===== src/rtl/wb_scoreboard.sv =====
// Write-back scoreboard: reserves long-latency destinations, queues their results and
// merges them with core writes onto the single RF write port. Optional forwarding: WB_FWD_EN.
module wb_scoreboard #(
  parameter int DEPTH = 4,
  parameter int XLEN  = 32
) (
  input  logic                         clk,
  input  logic                         rst,
  input  logic                         issue_valid,
  input  logic [4:0]                   issue_rd,
  output logic                         issue_ready,
  input  logic                         res_valid,
  input  logic [4:0]                   res_rd,
  input  logic [XLEN-1:0]              res_data,
  output logic                         res_ready,
  input  logic                         core_wr_valid,
  input  logic [4:0]                   core_rd,
  input  logic [XLEN-1:0]              core_data,
  output logic                         rf_regwrite,
  output logic [4:0]                   rf_rd,
  output logic [XLEN-1:0]              rf_write_data,
  input  logic [4:0]                   rs1,
  input  logic [4:0]                   rs2,
  output logic                         hazard,
  output logic [31:0]                  pending,
  output logic [$clog2(DEPTH+1)-1:0]   outstanding,
  output logic                         err,
  output logic                         fwd1_en,
  output logic                         fwd2_en,
  output logic [XLEN-1:0]              fwd1_data,
  output logic [XLEN-1:0]              fwd2_data
);

  localparam int CW = $clog2(DEPTH + 1);
  localparam int PW = $clog2(DEPTH);

  logic [4:0]      fifo_rd   [DEPTH];
  logic [XLEN-1:0] fifo_data [DEPTH];
  logic [PW-1:0]   wr_ptr;
  logic [PW-1:0]   rd_ptr;
  logic [CW-1:0]   count;

  logic            full;
  logic            empty;
  logic            issue_set;
  logic            res_acc;
  logic            enq;
  logic            pop;
  logic            dec;
  logic            err_set;
  logic [4:0]      head_rd;
  logic [XLEN-1:0] head_data;
  logic [31:0]     pending_next;

  assign head_rd   = fifo_rd[rd_ptr];
  assign head_data = fifo_data[rd_ptr];

  assign full      = (count == CW'(DEPTH));
  assign empty     = (count == '0);
  assign res_ready = !full;

  assign issue_ready = !pending[issue_rd] && (outstanding < CW'(DEPTH));
  assign issue_set   = issue_valid && issue_ready && (issue_rd != 5'd0);

  assign res_acc = res_valid && res_ready;
  assign enq     = res_acc && (res_rd != 5'd0);
  assign pop     = !core_wr_valid && !empty;

  // A stray (never reserved) result owns no reservation, so it must not decrement.
  assign dec = pop && pending[head_rd];

  assign err_set = (enq && !pending[res_rd]) ||
                   (core_wr_valid && (core_rd != 5'd0) && pending[core_rd]);

  always_comb begin
    rf_regwrite   = 1'b0;
    rf_rd         = 5'd0;
    rf_write_data = '0;
    if (core_wr_valid) begin
      rf_regwrite   = (core_rd != 5'd0);
      rf_rd         = core_rd;
      rf_write_data = core_data;
    end else if (!empty) begin
      rf_regwrite   = 1'b1;
      rf_rd         = head_rd;
      rf_write_data = head_data;
    end
  end

`ifdef WB_FWD_EN
  assign fwd1_en   = pop && (rs1 != 5'd0) && (head_rd == rs1);
  assign fwd2_en   = pop && (rs2 != 5'd0) && (head_rd == rs2);
  assign fwd1_data = fwd1_en ? head_data : '0;
  assign fwd2_data = fwd2_en ? head_data : '0;
`else
  assign fwd1_en   = 1'b0;
  assign fwd2_en   = 1'b0;
  assign fwd1_data = '0;
  assign fwd2_data = '0;
`endif

  assign hazard = ((rs1 != 5'd0) && pending[rs1] && !fwd1_en) ||
                  ((rs2 != 5'd0) && pending[rs2] && !fwd2_en);

  // Set after clear so a re-issue of the draining register stays reserved.
  always_comb begin
    pending_next = pending;
    if (pop) pending_next[head_rd] = 1'b0;
    if (issue_set) pending_next[issue_rd] = 1'b1;
    pending_next[0] = 1'b0;
  end

  always_ff @(posedge clk or posedge rst) begin
    if (rst) begin
      wr_ptr      <= '0;
      rd_ptr      <= '0;
      count       <= '0;
      pending     <= '0;
      outstanding <= '0;
      err         <= 1'b0;
      for (int i = 0; i < DEPTH; i++) begin
        fifo_rd[i]   <= 5'd0;
        fifo_data[i] <= '0;
      end
    end else begin
      if (enq) begin
        fifo_rd[wr_ptr]   <= res_rd;
        fifo_data[wr_ptr] <= res_data;
        wr_ptr            <= wr_ptr + PW'(1);
      end
      if (pop) rd_ptr <= rd_ptr + PW'(1);

      case ({enq, pop})
        2'b10:   count <= count + CW'(1);
        2'b01:   count <= count - CW'(1);
        default: count <= count;
      endcase

      case ({issue_set, dec})
        2'b10:   outstanding <= outstanding + CW'(1);
        2'b01:   outstanding <= outstanding - CW'(1);
        default: outstanding <= outstanding;
      endcase

      pending <= pending_next;
      if (err_set) err <= 1'b1;
    end
  end

endmodule


===== config.mk =====
export PLATFORM = ihp-sg13g2
export DESIGN_NAME = wb_scoreboard
export DESIGN_NICKNAME = d
export VERILOG_FILES = /design/src/rtl/wb_scoreboard.sv
export SDC_FILE = /design/constraint.sdc
export NUM_CORES = 1
export LEC_CHECK = 0
export BUFFER_PORTS_ARGS = -buffer_cell sg13g2_buf_2
export CAP_MARGIN = 20
export CORE_MARGIN = 25
export CORE_UTILIZATION = 61
export CTS_CLUSTER_DIAMETER = 60
export DETAILED_ROUTE_END_ITERATION = 6
export GPL_TIMING_DRIVEN = 0
export PLACE_DENSITY = 0.89
export SYNTH_ARGS = -nofsm -noshare
export SYNTH_HDL_FRONTEND = slang
export SYNTH_SLANG_ARGS = --single-unit

===== constraint.sdc =====
create_clock -name clk -period 7.7 [get_ports clk]
set_input_delay 0.385 -clock clk [delete_from_list [all_inputs] [get_ports clk]]
set_output_delay 0.385 -clock clk [all_outputs]
set_load 0.03 [all_outputs]

# Word level (Yosys, flattened, before mapping)
# Cells that the tools add are included.
[classes]
magnitude_cmp = 12
n_reduce_logical = 30
n_bitwise = 5
mux = 38
n_eq_ne = 5
n_addsub = 6
[op_table]
columns = ["cell", "n"]
rows = [
  ["$mux W32", 7],
  ["$bwmux W128", 1],
  ["$bmux W32 S2", 1],
  ["$demux W32 S2", 1],
  ["$lt A5 B6 Y1 const B", 6],
  ["$and A32 B32 Y32", 1],
  ["$not A32 Y32", 1],
  ["$or A32 B32 Y32", 1],
  ["$bmux W1 S5", 6],
  ["$mux W5", 5],
  ["$reduce_bool A5 Y1", 5],
  ["$bwmux W20", 1],
  ["$logic_and A1 B1 Y1", 15],
  ["$pmux W3 S2", 2],
  ["$bmux W5 S2", 1],
  ["$demux W1 S5", 2],
  ["$demux W5 S2", 1],
  ["$ge A5 B1 Y1 const B", 2],
  ["$mux W1", 10],
  ["$add A3 B1 Y3 const B", 2],
  ["$ge A3 B3 Y1 const B", 2],
  ["$not A2 Y3", 2],
  ["$sub A3 B1 Y3 const B", 2],
  ["$logic_not A1 Y1", 5],
  ["other kinds (9)", 14],
]
[totals]
reg_bits = 190
out_inout_bits = 143
input_bits = 94

# Longest topological paths before layout
# Gate-level depths: netlist of the first run.
[depth]
word_depth = 13
mapped_depth = 11
depth_no_buf = 7

# Least setup slack after synthesis of the first run
# OpenSTA, ideal clock, no wires.
[synth_timing]
path_type = "input -> output"
from = "input port rs1[0]"
to = "output port hazard"
path_buffers = 1
path_slack_ns = 5.994
cell_stages = 6
t_required_ns = 7.315
arrival_ns = 1.321
cell_sequence = "buf_1 > mux4_1 > mux4_1 > nand2b_1 > o21ai_1 > nand2_1"
[synth_via]
elab_chain_len = 4
elab_cells_between_ends = 5
[synth_lines]
columns = ["element", "line_no", "rtl"]
rows = [
  ["start, declared", "22", "input logic [4:0] rs1,"],
  ["$bmux W1 S5", "102", "assign hazard = ((rs1 != 5'd0) && pending[rs1] && !fwd1_en) ||"],
  ["$mux W1 (implied by the code)", "102", ""],
  ["$logic_and A1 B1 Y1 *", "102", ""],
  ["$logic_or A1 B1 Y1 *", "102", ""],
  ["end, declared", "24", "output logic hazard,"],
]
# Every way passes the cells marked *; elsewhere a longest branch is shown, timed or not. The select of a mux whose other input is x is not followed.

# Final worst setup path of the first run
[layout_timing]
from = "register rd_ptr[1]"
to = "output port rf_write_data[7]"
[layout_via]
elab_chain_len = 6
[layout_lines]
columns = ["element", "line_no", "rtl"]
rows = [
  ["start, declared", "40", "logic [PW-1:0] rd_ptr;"],
  ["start signal, assigned", "131", "if (pop) rd_ptr <= rd_ptr + PW'(1);"],
  ["$not A2 Y3 (implied by the code)", "56", "assign head_data = fifo_data[rd_ptr];"],
  ["$bmux W32 S2", "56", ""],
  ["$mux W32 (implied by the code) (2 in a row)", "56", ""],
  ["$mux W32", "83", "end else if (!empty) begin"],
  ["$mux W32", "79", "if (core_wr_valid) begin"],
  ["end, declared", "21", "output logic [XLEN-1:0] rf_write_data,"],
]
# No other way between the ends. The select of a mux whose other input is x is not followed.

==> results of run 1 <==
## power groups by stage
| stage | sequential [uW] | combinational [uW] | clock (uW) |
|---|---|---|---|
| 6_report | 2080 | 1540 | 929 |
| 5_1_grt | 2110 | 1620 | 966 |
| 4_1_cts | 2080 | 1530 | 928 |
| 3_5_place_dp | 2080 | 1510 | 0 |
| 3_3_place_gp | 2090 | 1430 | 0 |
| 2_1_floorplan | 2060 | 1150 | 0 |
## Yosys cell counts
cell,instances
sg13g2_a21o_1,1
sg13g2_a21oi_1,4
sg13g2_a21oi_2,1
sg13g2_a221oi_1,1
sg13g2_a22oi_1,38
sg13g2_and2_1,4
sg13g2_and3_1,1
sg13g2_and4_1,2
sg13g2_buf_1,142
sg13g2_buf_16,1
sg13g2_buf_2,22
sg13g2_buf_4,12
sg13g2_buf_8,3
sg13g2_dfrbpq_1,190
sg13g2_inv_1,44
sg13g2_mux2_1,160
sg13g2_mux4_1,86
sg13g2_nand2_1,21
sg13g2_nand2_2,1
sg13g2_nand2b_1,14
sg13g2_nand3_1,10
sg13g2_nand3b_1,14
sg13g2_nand4_1,1
sg13g2_nor2_1,9
sg13g2_nor2b_1,10
sg13g2_nor3_1,2
sg13g2_nor3_2,1
sg13g2_nor4_1,1
sg13g2_nor4_2,1
sg13g2_o21ai_1,76
sg13g2_or2_1,3
sg13g2_or3_1,2
sg13g2_or4_1,1
sg13g2_tielo,1
sg13g2_xnor2_1,8
sg13g2_xor2_1,2
## sequential cells by signal (all words and copies together), names as in the netlist
signal / cells
count: 3
err: 1
fifo_data: 128
fifo_rd: 20
outstanding: 3
pending: 31
rd_ptr: 2
wr_ptr: 2
## per-layer routing
metal / vias to the layer above / wire (um) / part of all wire, %
Metal4: 2 / 2480 / 5.2
Metal1: 4010 / - / -
Metal5: - / 5 / 0.010
Metal3: 375 / 20700 / 43
Metal2: 3998 / 24500 / 51
## kinds of logic after synthesis
family / synth area share, %
muxes: 31.7
buffers and inverters: 9.02
DFF: 47.7
AOI/OAI and AO/OA: 6.04
and+or+nand+nor: 4.81
xor gates and xnor gates: 0.744
other: 0.0372
## cell type report
type,count,share of cell area (%)
multi-input cells,475,36.0
flip-flops and latches,190,39.6
repair buffers,233,8.38
clock buffers,49,6.41
clock inverters,2,0.0464
inverters,44,1.02
plain buffers,180,6.48
tie cells,67,2.07
## how the worst max path moves through the flow
stage / start / endpoint / slack, ns / depth (start not counted)
2_1_floorplan: rst / count[0]$_DFFE_PP0P_ / 3.88 / 1
3_3_place_gp: rst / fifo_data[73]$_DFFE_PP0P_ / 2.79 / 2
3_5_place_dp: res_rd[0] / fifo_rd[13]$_DFFE_PP0P_ / 5.26 / 13
4_1_cts: rd_ptr[1]$_DFFE_PP0P_ / rf_write_data[17] / 5.06 / 8
5_1_grt: rd_ptr[1]$_DFFE_PP0P_ / rf_write_data[17] / 4.96 / 8
6_report: rd_ptr[1]$_DFFE_PP0P_ / rf_write_data[7] / 5.06 / 8
## worst max-delay path, delay by kind of cell, from the launching register on
family,cells,cell delay [ns]
buffers and inverters,6,1.19
flip-flops,1,0.24
AO/OA/AOI/OAI,1,0.09
multiplexers,1,0.37
## stage by stage
step	hold WS, ns	cell area (sq um)
5_1_grt	0.184	23500
3_5_place_dp	0.292	22000
6_report	0.223	23500
3_3_place_gp	0.278	21400
2_1_floorplan	0.262	20000
4_1_cts	0.196	23500
==> impl_metrics.xml, run 1 <==
<?xml version="1.0" encoding="UTF-8"?>
<metrics>
  <group name="run_status">
    <metric name="outcome" unit="">finished with violations</metric>
    <metric name="failing_checks" unit="">fanout limit</metric>
  </group>
  <group name="pwr">
    <metric name="leak_pwr" unit="uW">0.672</metric>
    <metric name="p_switching" unit="uW">1170</metric>
    <metric name="seq_power_share" unit="%">45.7</metric>
    <metric name="power_density" unit="nW/um^2">194</metric>
    <metric name="ir_drop" unit="uV">4840</metric>
    <metric name="final_total_pwr" unit="uW">4550</metric>
    <metric name="power_switching_share" unit="%">25.7</metric>
    <metric name="clock_network_power_share" unit="%">20.4</metric>
    <metric name="p_int" unit="uW">3380</metric>
    <metric name="power.share.combinational" unit="%">33.9</metric>
  </group>
  <group name="final_layout">
    <metric name="postLayoutCoreUtil" unit="%">75.8</metric>
    <metric name="post_route_cells_drive_above_1_share" unit="%">19.6</metric>
    <metric name="flow.area_growth_from_synthesis" unit="%">20.3</metric>
    <metric name="final_instance_count_without_filler_cells" unit="">1240</metric>
    <metric name="seqCellArea" unit="sq um">9310</metric>
    <metric name="layout.cells.most_common_list" unit="">sg13g2_buf_1 (223), sg13g2_dfrbpq_1 (190), sg13g2_buf_2 (174)</metric>
    <metric name="n_antenna_cell" unit="">0</metric>
    <metric name="nets" unit="">1334</metric>
    <metric name="fillCellCount" unit="">1155</metric>
    <metric name="area_occupied_by_multi_input_gates" unit="sq um">8440</metric>
    <metric name="final_common_cell" unit="">sg13g2_buf_1</metric>
  </group>
  <group name="clocking">
    <metric name="tritoncts.num_buffers" unit="">49</metric>
    <metric name="ctsLongestPathBuffers" unit="">3</metric>
    <metric name="clock-root-buffer" unit="">sg13g2_buf_8</metric>
    <metric name="postCtsSetupRepairBufs" unit="">0</metric>
    <metric name="cts_hold_buf" unit="">0</metric>
    <metric name="htree_num_levels" unit="">5</metric>
    <metric name="cts_resized" unit="">0</metric>
    <metric name="clk_pin_slew_worst_paths" unit="ns">0.03</metric>
    <metric name="clock_tree_from_tritoncts" unit="">built</metric>
    <metric name="clk_latency" unit="ns">0.38</metric>
    <metric name="clock_sinks" unit="">190</metric>
  </group>
  <group name="timing">
    <metric name="fin_crit_sh" unit="%">34.3</metric>
    <metric name="timing.final.ws_setup" unit="ns">5.06</metric>
    <metric name="totalNegativeSetupSlack" unit="ns">0</metric>
    <metric name="timing_hold_violations_final" unit="">0</metric>
    <metric name="slew_viol_final" unit="">0</metric>
    <metric name="slew_headroom" unit="%">82.6</metric>
    <metric name="setup_repair_after_global_routing_missed_its_margin" unit="">no</metric>
    <metric name="timing_worst_slew_pin_value" unit="ns">0.435</metric>
    <metric name="timing.clock.skew" unit="ns">0.00914</metric>
    <metric name="fanout_violations" unit="">1</metric>
    <metric name="finalWorstPathRequiredPeriod" unit="ns">2.64</metric>
    <metric name="maxClockFrequency" unit="GHz">0.379</metric>
    <metric name="timing.final.setup_violations" unit="">0</metric>
  </group>
  <group name="yosys">
    <metric name="synth_cell_types" unit="">36</metric>
    <metric name="synth.yosys.seq_area_share" unit="%">47.7</metric>
    <metric name="post_synth.cell_area_avg" unit="sq um">21.9</metric>
    <metric name="syn-cell-area" unit="sq um">19500</metric>
    <metric name="ys_ff_latch" unit="">190</metric>
    <metric name="synth.top_cells.by_area" unit="">sg13g2_dfrbpq_1 (48%), sg13g2_mux4_1 (17%), sg13g2_mux2_1 (15%), sg13g2_buf_1 (5.3%), sg13g2_o21ai_1 (3.5%)</metric>
    <metric name="syn-instance-count" unit="">890</metric>
    <metric name="synth_largest_type_area_fraction" unit="%">47.7</metric>
    <metric name="netlist.top_cell.by_area" unit="">sg13g2_dfrbpq_1</metric>
    <metric name="synth.yosys.warnings" unit="">1</metric>
  </group>
  <group name="worst_setup_path">
    <metric name="worst_path_largest_cell_delay" unit="ns">0.40</metric>
    <metric name="worstSetupPathType" unit="">reg -&gt; out</metric>
    <metric name="rr_worst_depth" unit="">10</metric>
    <metric name="crit_path_start_kind" unit="">flip-flop</metric>
    <metric name="critPathCaptureType" unit="">output pin</metric>
    <metric name="worstPathArrival" unit="ns">2.25</metric>
    <metric name="timing.rr.end" unit="">outstanding[1]$_DFFE_PP0P_</metric>
    <metric name="rrSetupSlack" unit="ns">5.40</metric>
    <metric name="crit_path_cell_trace" unit="">buf_16, buf_1, buf_1, buf_1, mux4_1, a22oi_1, inv_1, buf_2</metric>
    <metric name="critical_path.max_fanout" unit="">8</metric>
    <metric name="critical-path-slowest-cell" unit="">sg13g2_buf_1</metric>
    <metric name="worst-endpoint-required" unit="ns">7.32</metric>
    <metric name="reg_to_reg_start" unit="">rd_ptr[1]$_DFFE_PP0P_</metric>
    <metric name="critPathMostFrequentCell" unit="">sg13g2_buf_1</metric>
  </group>
  <group name="global_routing">
    <metric name="antenna_violations_before_repair" unit="">0</metric>
    <metric name="grt-ovfl-total" unit="">0</metric>
    <metric name="grt_pass1_vias" unit="">8636</metric>
    <metric name="global_route.usage.total" unit="%">11.9</metric>
    <metric name="grt_pass1_wl" unit="um">69500</metric>
    <metric name="globalRoutemetal4Util" unit="%">0.573</metric>
    <metric name="globalRoutemetal2Util" unit="%">30.3</metric>
    <metric name="most_heavily_used_metal_layer_in_global_routing" unit="">Metal2</metric>
    <metric name="global_route.usage.metal3" unit="%">18.0</metric>
    <metric name="largest_net_degree_at_the_start_of_global_routing" unit="">17</metric>
  </group>
  <group name="routing">
    <metric name="drt_drc_violations_left" unit="">0</metric>
    <metric name="detailroute.via_count" unit="">8385</metric>
    <metric name="dr.pass1.iters" unit="">5</metric>
    <metric name="route.antenna.remaining_nets" unit="">0</metric>
    <metric name="totalWireLength" unit="um">47700</metric>
    <metric name="drt_iter0_markers" unit="">581</metric>
    <metric name="route.detailed.vias_per_inst" unit="">6.76</metric>
    <metric name="detail_route.wl_per_cell" unit="um">38.5</metric>
  </group>
  <group name="die">
    <metric name="initial_core_util" unit="%">63.0</metric>
    <metric name="die-width" unit="um">229</metric>
    <metric name="chipHeight" unit="um">229</metric>
    <metric name="n_tap_cell" unit="">0</metric>
    <metric name="ios" unit="">237</metric>
    <metric name="die_footprint" unit="sq um">52400</metric>
    <metric name="placeableCoreArea" unit="sq um">31000</metric>
    <metric name="std_cell_rows" unit="">46</metric>
  </group>
  <group name="hold_path">
    <metric name="hold_path.startpoint" unit="">res_data[26]</metric>
    <metric name="worst_hold_path_type" unit="">in -&gt; reg</metric>
    <metric name="hold-path-endpoint" unit="">fifo_data[26]$_DFFE_PP0P_</metric>
    <metric name="hold_depth" unit="">2</metric>
  </group>
  <group name="placed_design">
    <metric name="place.gp.congestion" unit="">0.633</metric>
    <metric name="preCtsSetupSlack" unit="ns">5.26</metric>
    <metric name="numPortBuffers" unit="">152</metric>
    <metric name="placedCellCount" unit="">1189</metric>
    <metric name="detailed_place_hpwl" unit="um">36000</metric>
  </group>
  <group name="job">
    <metric name="cap_violations" unit="">0</metric>
  </group>
</metrics>
No activity file was read; power rests on OpenSTA's default activity.
==> run 2, diff against run 1 <==
--- a/config.mk
+++ b/config.mk
@@ -8,11 +8,11 @@
 export BUFFER_PORTS_ARGS = -buffer_cell sg13g2_buf_2
 export CAP_MARGIN = 20
 export CORE_MARGIN = 25
-export CORE_UTILIZATION = 61
+export CORE_UTILIZATION = 51
 export CTS_CLUSTER_DIAMETER = 60
 export DETAILED_ROUTE_END_ITERATION = 6
 export GPL_TIMING_DRIVEN = 0
-export PLACE_DENSITY = 0.89
+export PLACE_DENSITY = 0.79
 export SYNTH_ARGS = -nofsm -noshare
 export SYNTH_HDL_FRONTEND = slang
 export SYNTH_SLANG_ARGS = --single-unit
==> constraint.sdc (replaced) <==
create_clock -name clk -period 2.3 [get_ports clk]
set_input_delay 0.115 -clock clk [delete_from_list [all_inputs] [get_ports clk]]
set_output_delay 0.115 -clock clk [all_outputs]
set_load 0.03 [all_outputs]
==> impl_metrics.xml, run 2 (synthesis gave the netlist of run 1 again) <==
<?xml version="1.0" encoding="UTF-8"?>
<metrics>
  <group name="hold_path">
    <metric name="worst_hold_path_type" unit="">in -&gt; reg</metric>
    <metric name="hold_depth" unit="">2</metric>
  </group>
  <group name="clocking">
    <metric name="clock_sinks" unit="">190</metric>
    <metric name="htree_num_levels" unit="">5</metric>
    <metric name="clock_tree_from_tritoncts" unit="">built</metric>
    <metric name="clock-root-buffer" unit="">sg13g2_buf_8</metric>
    <metric name="tritoncts.num_buffers" unit="">49</metric>
    <metric name="clk_pin_slew_worst_paths" unit="ns">0.03</metric>
    <metric name="ctsLongestPathBuffers" unit="">3</metric>
    <metric name="clk_latency" unit="ns">0.38</metric>
  </group>
  <group name="final_layout">
    <metric name="seqCellArea" unit="sq um">9310</metric>
    <metric name="n_antenna_cell" unit="">0</metric>
    <metric name="top_regs" unit="">fifo_data: 128 flops, pending: 31 flops, fifo_rd: 20 flops</metric>
    <metric name="fillCellCount" unit="">1697</metric>
    <metric name="layout.cells.most_common_list" unit="">sg13g2_buf_1 (210), sg13g2_dfrbpq_1 (190), sg13g2_buf_2 (185)</metric>
    <metric name="flow.area_growth_from_synthesis" unit="%">23.1</metric>
    <metric name="postLayoutCoreUtil" unit="%">64.0</metric>
    <metric name="post_route_cells_drive_above_1_share" unit="%">20.1</metric>
    <metric name="area_occupied_by_multi_input_gates" unit="sq um">8440</metric>
    <metric name="final_common_cell" unit="">sg13g2_buf_1</metric>
    <metric name="largest_reg_flops" unit="">128</metric>
    <metric name="largest_reg_by_ff_count" unit="">fifo_data</metric>
    <metric name="finish.instance_area" unit="sq um">24000</metric>
    <metric name="nets" unit="">1365</metric>
  </group>
  <group name="pwr">
    <metric name="power_density" unit="nW/um^2">633</metric>
    <metric name="leak_pwr" unit="uW">1.05</metric>
    <metric name="ir_drop" unit="uV">21000</metric>
    <metric name="seq_power_share" unit="%">45.6</metric>
    <metric name="clock_network_power_share" unit="%">20.3</metric>
    <metric name="power.share.combinational" unit="%">34.1</metric>
    <metric name="power_switching_share" unit="%">25.3</metric>
    <metric name="p_switching" unit="uW">3840</metric>
    <metric name="p_int" unit="uW">11400</metric>
  </group>
  <group name="timing">
    <metric name="timing.final.setup_violations" unit="">0</metric>
    <metric name="timing_worst_slew_pin_value" unit="ns">0.297</metric>
    <metric name="setup_repair_after_global_routing_missed_its_margin" unit="">no</metric>
    <metric name="fin_crit_sh" unit="%">93.1</metric>
    <metric name="slew_headroom" unit="%">88.2</metric>
    <metric name="timing_hold_violations_final" unit="">0</metric>
    <metric name="timing.clock.skew" unit="ns">0.0171</metric>
    <metric name="finalWorstPathRequiredPeriod" unit="ns">2.14</metric>
    <metric name="slew_viol_final" unit="">0</metric>
    <metric name="maxClockFrequency" unit="GHz">0.467</metric>
    <metric name="fanout_violations" unit="">1</metric>
  </group>
  <group name="global_routing">
    <metric name="grt-ovfl-total" unit="">0</metric>
    <metric name="grt_pass1_wl" unit="um">69700</metric>
    <metric name="antenna_violations_before_repair" unit="">0</metric>
    <metric name="global_route.usage.total" unit="%">10.0</metric>
    <metric name="largest_net_degree_at_the_start_of_global_routing" unit="">17</metric>
    <metric name="grt_pass1_vias" unit="">8713</metric>
  </group>
  <group name="worst_setup_path">
    <metric name="rrSetupSlack" unit="ns">0.17</metric>
    <metric name="crit_path_start_kind" unit="">flip-flop</metric>
    <metric name="cp-endpoint" unit="">rf_rd[3]</metric>
    <metric name="rr_worst_depth" unit="">13</metric>
    <metric name="critPathCaptureType" unit="">output pin</metric>
    <metric name="critPathLaunch" unit="">count[0]$_DFFE_PP0P_</metric>
    <metric name="timing.rr.end" unit="">fifo_rd[8]$_DFFE_PP0P_</metric>
    <metric name="worstSetupPathType" unit="">reg -&gt; out</metric>
    <metric name="worstPathArrival" unit="ns">2.03</metric>
    <metric name="critical_path.max_fanout" unit="">8</metric>
    <metric name="reg_to_reg_start" unit="">count[0]$_DFFE_PP0P_</metric>
    <metric name="worst-endpoint-required" unit="ns">2.18</metric>
  </group>
  <group name="die">
    <metric name="chipHeight" unit="um">246</metric>
    <metric name="n_tap_cell" unit="">0</metric>
    <metric name="ios" unit="">237</metric>
    <metric name="initial_core_util" unit="%">52.0</metric>
    <metric name="die-width" unit="um">246</metric>
    <metric name="std_cell_rows" unit="">51</metric>
    <metric name="placeableCoreArea" unit="sq um">37600</metric>
    <metric name="die_footprint" unit="sq um">60300</metric>
  </group>
  <group name="run_status">
    <metric name="outcome" unit="">finished with violations</metric>
    <metric name="failing_checks" unit="">fanout limit</metric>
  </group>
  <group name="placed_design">
    <metric name="detailed_place_hpwl" unit="um">36000</metric>
    <metric name="placed_cell_area" unit="sq um">21900</metric>
    <metric name="numPortBuffers" unit="">152</metric>
    <metric name="place.gp.congestion" unit="">0.584</metric>
  </group>
  <group name="routing">
    <metric name="dr.pass1.iters" unit="">4</metric>
    <metric name="route.detailed.vias_per_inst" unit="">6.48</metric>
    <metric name="drt_iter0_markers" unit="">636</metric>
    <metric name="route.antenna.remaining_nets" unit="">0</metric>
    <metric name="detailroute.via_count" unit="">8237</metric>
    <metric name="totalWireLength" unit="um">46800</metric>
    <metric name="detail_route.wl_per_cell" unit="um">36.8</metric>
    <metric name="drt_drc_violations_left" unit="">0</metric>
  </group>
  <group name="job">
    <metric name="cap_violations" unit="">0</metric>
  </group>
</metrics>
## run 2: changes by cell type in the layout (fill, tap and decap cells not counted), sizes merged
| cell | previous run | this run |
|---|---|---|
| dlygate4sd3 | 0 | 33 |
| buf | 462 | 460 |
## run 2: layout make-up
type                       instances  share of cell area, %
buffer                           180                   6.34
clock buffer                      49                   6.26
clock inverter                     2                 0.0453
inverter                          44                   1.00
multi-input combinational        475                   35.1
sequential                       190                   38.7
tie                               67                   2.02
timing repair buffer             264                   10.4
## run 2: per-layer routing
| layer | routed length, um | global-route usage (%) |
|---|---|---|
| Metal5 | 26 | 0 |
| Metal3 | 20300 | 15.5 |
| Metal2 | 24700 | 25.5 |
| Metal4 | 1680 | 0.247 |
## run 2: through the flow
| step | power [uW] | cells | hold slack [ns] | setup TNS (ns) | setup WS (ns) |
|---|---|---|---|---|---|
| after detailed placement | 12000 | 1186 | 0.286 | -0.0279 | -0.0279 |
| after global placement | 11800 | 1108 | 0.280 | -55.08 | -0.354 |
| after floorplan | 10700 | 956 | 0.246 | 0 | 0.339 |
| after global routing | 15800 | 1271 | 0.00416 | 0 | 0.0153 |
| final | 15200 | 1271 | 0.0373 | 0 | 0.158 |
| after CTS | 15200 | 1270 | 0.0395 | 0 | 0.0385 |
## run 2: repair_timing
action	CTS	global route
setup buffers	0	1
hold buffers	33	0
hold endpoints to repair	131	0
gates resized for setup	4	7
endpoints found under the setup margin	25	61
## run 2: worst min-delay path by stage
stage	endpoint	from	slack [ns]
final	fifo_rd[14]$_DFFE_PP0P_	res_rd[4]	0.04
after global routing	fifo_rd[9]$_DFFE_PP0P_	res_rd[4]	0.004
after CTS	fifo_rd[19]$_DFFE_PP0P_	res_rd[4]	0.04
after detailed placement	fifo_rd[0]$_DFFE_PP0P_	fifo_rd[0]$_DFFE_PP0P_	0.29
after global placement	fifo_rd[0]$_DFFE_PP0P_	fifo_rd[0]$_DFFE_PP0P_	0.28
after floorplan	fifo_data[68]$_DFFE_PP0P_	res_data[4]	0.25
## run 2: critical path: stages (launching register included)
cell and delay [ns]:
sg13g2_dfrbpq_1 0.16, sg13g2_buf_2 0.10, sg13g2_nor3_1 0.18, sg13g2_nor2_1 0.07
sg13g2_buf_2 0.15, sg13g2_buf_1 0.14, sg13g2_buf_2 0.16, sg13g2_buf_1 0.12
sg13g2_buf_1 0.19, sg13g2_a22oi_1 0.20, sg13g2_inv_1 0.06, sg13g2_buf_2 0.12
## run 2: power groups by stage
stage	clock (uW)	combinational [uW]	sequential, uW
final	3090	5180	6930
after global routing	3250	5490	7030
after CTS	3110	5140	6930
after detailed placement	0	5060	6950
after global placement	0	4850	6950
after floorplan	0	3840	6850
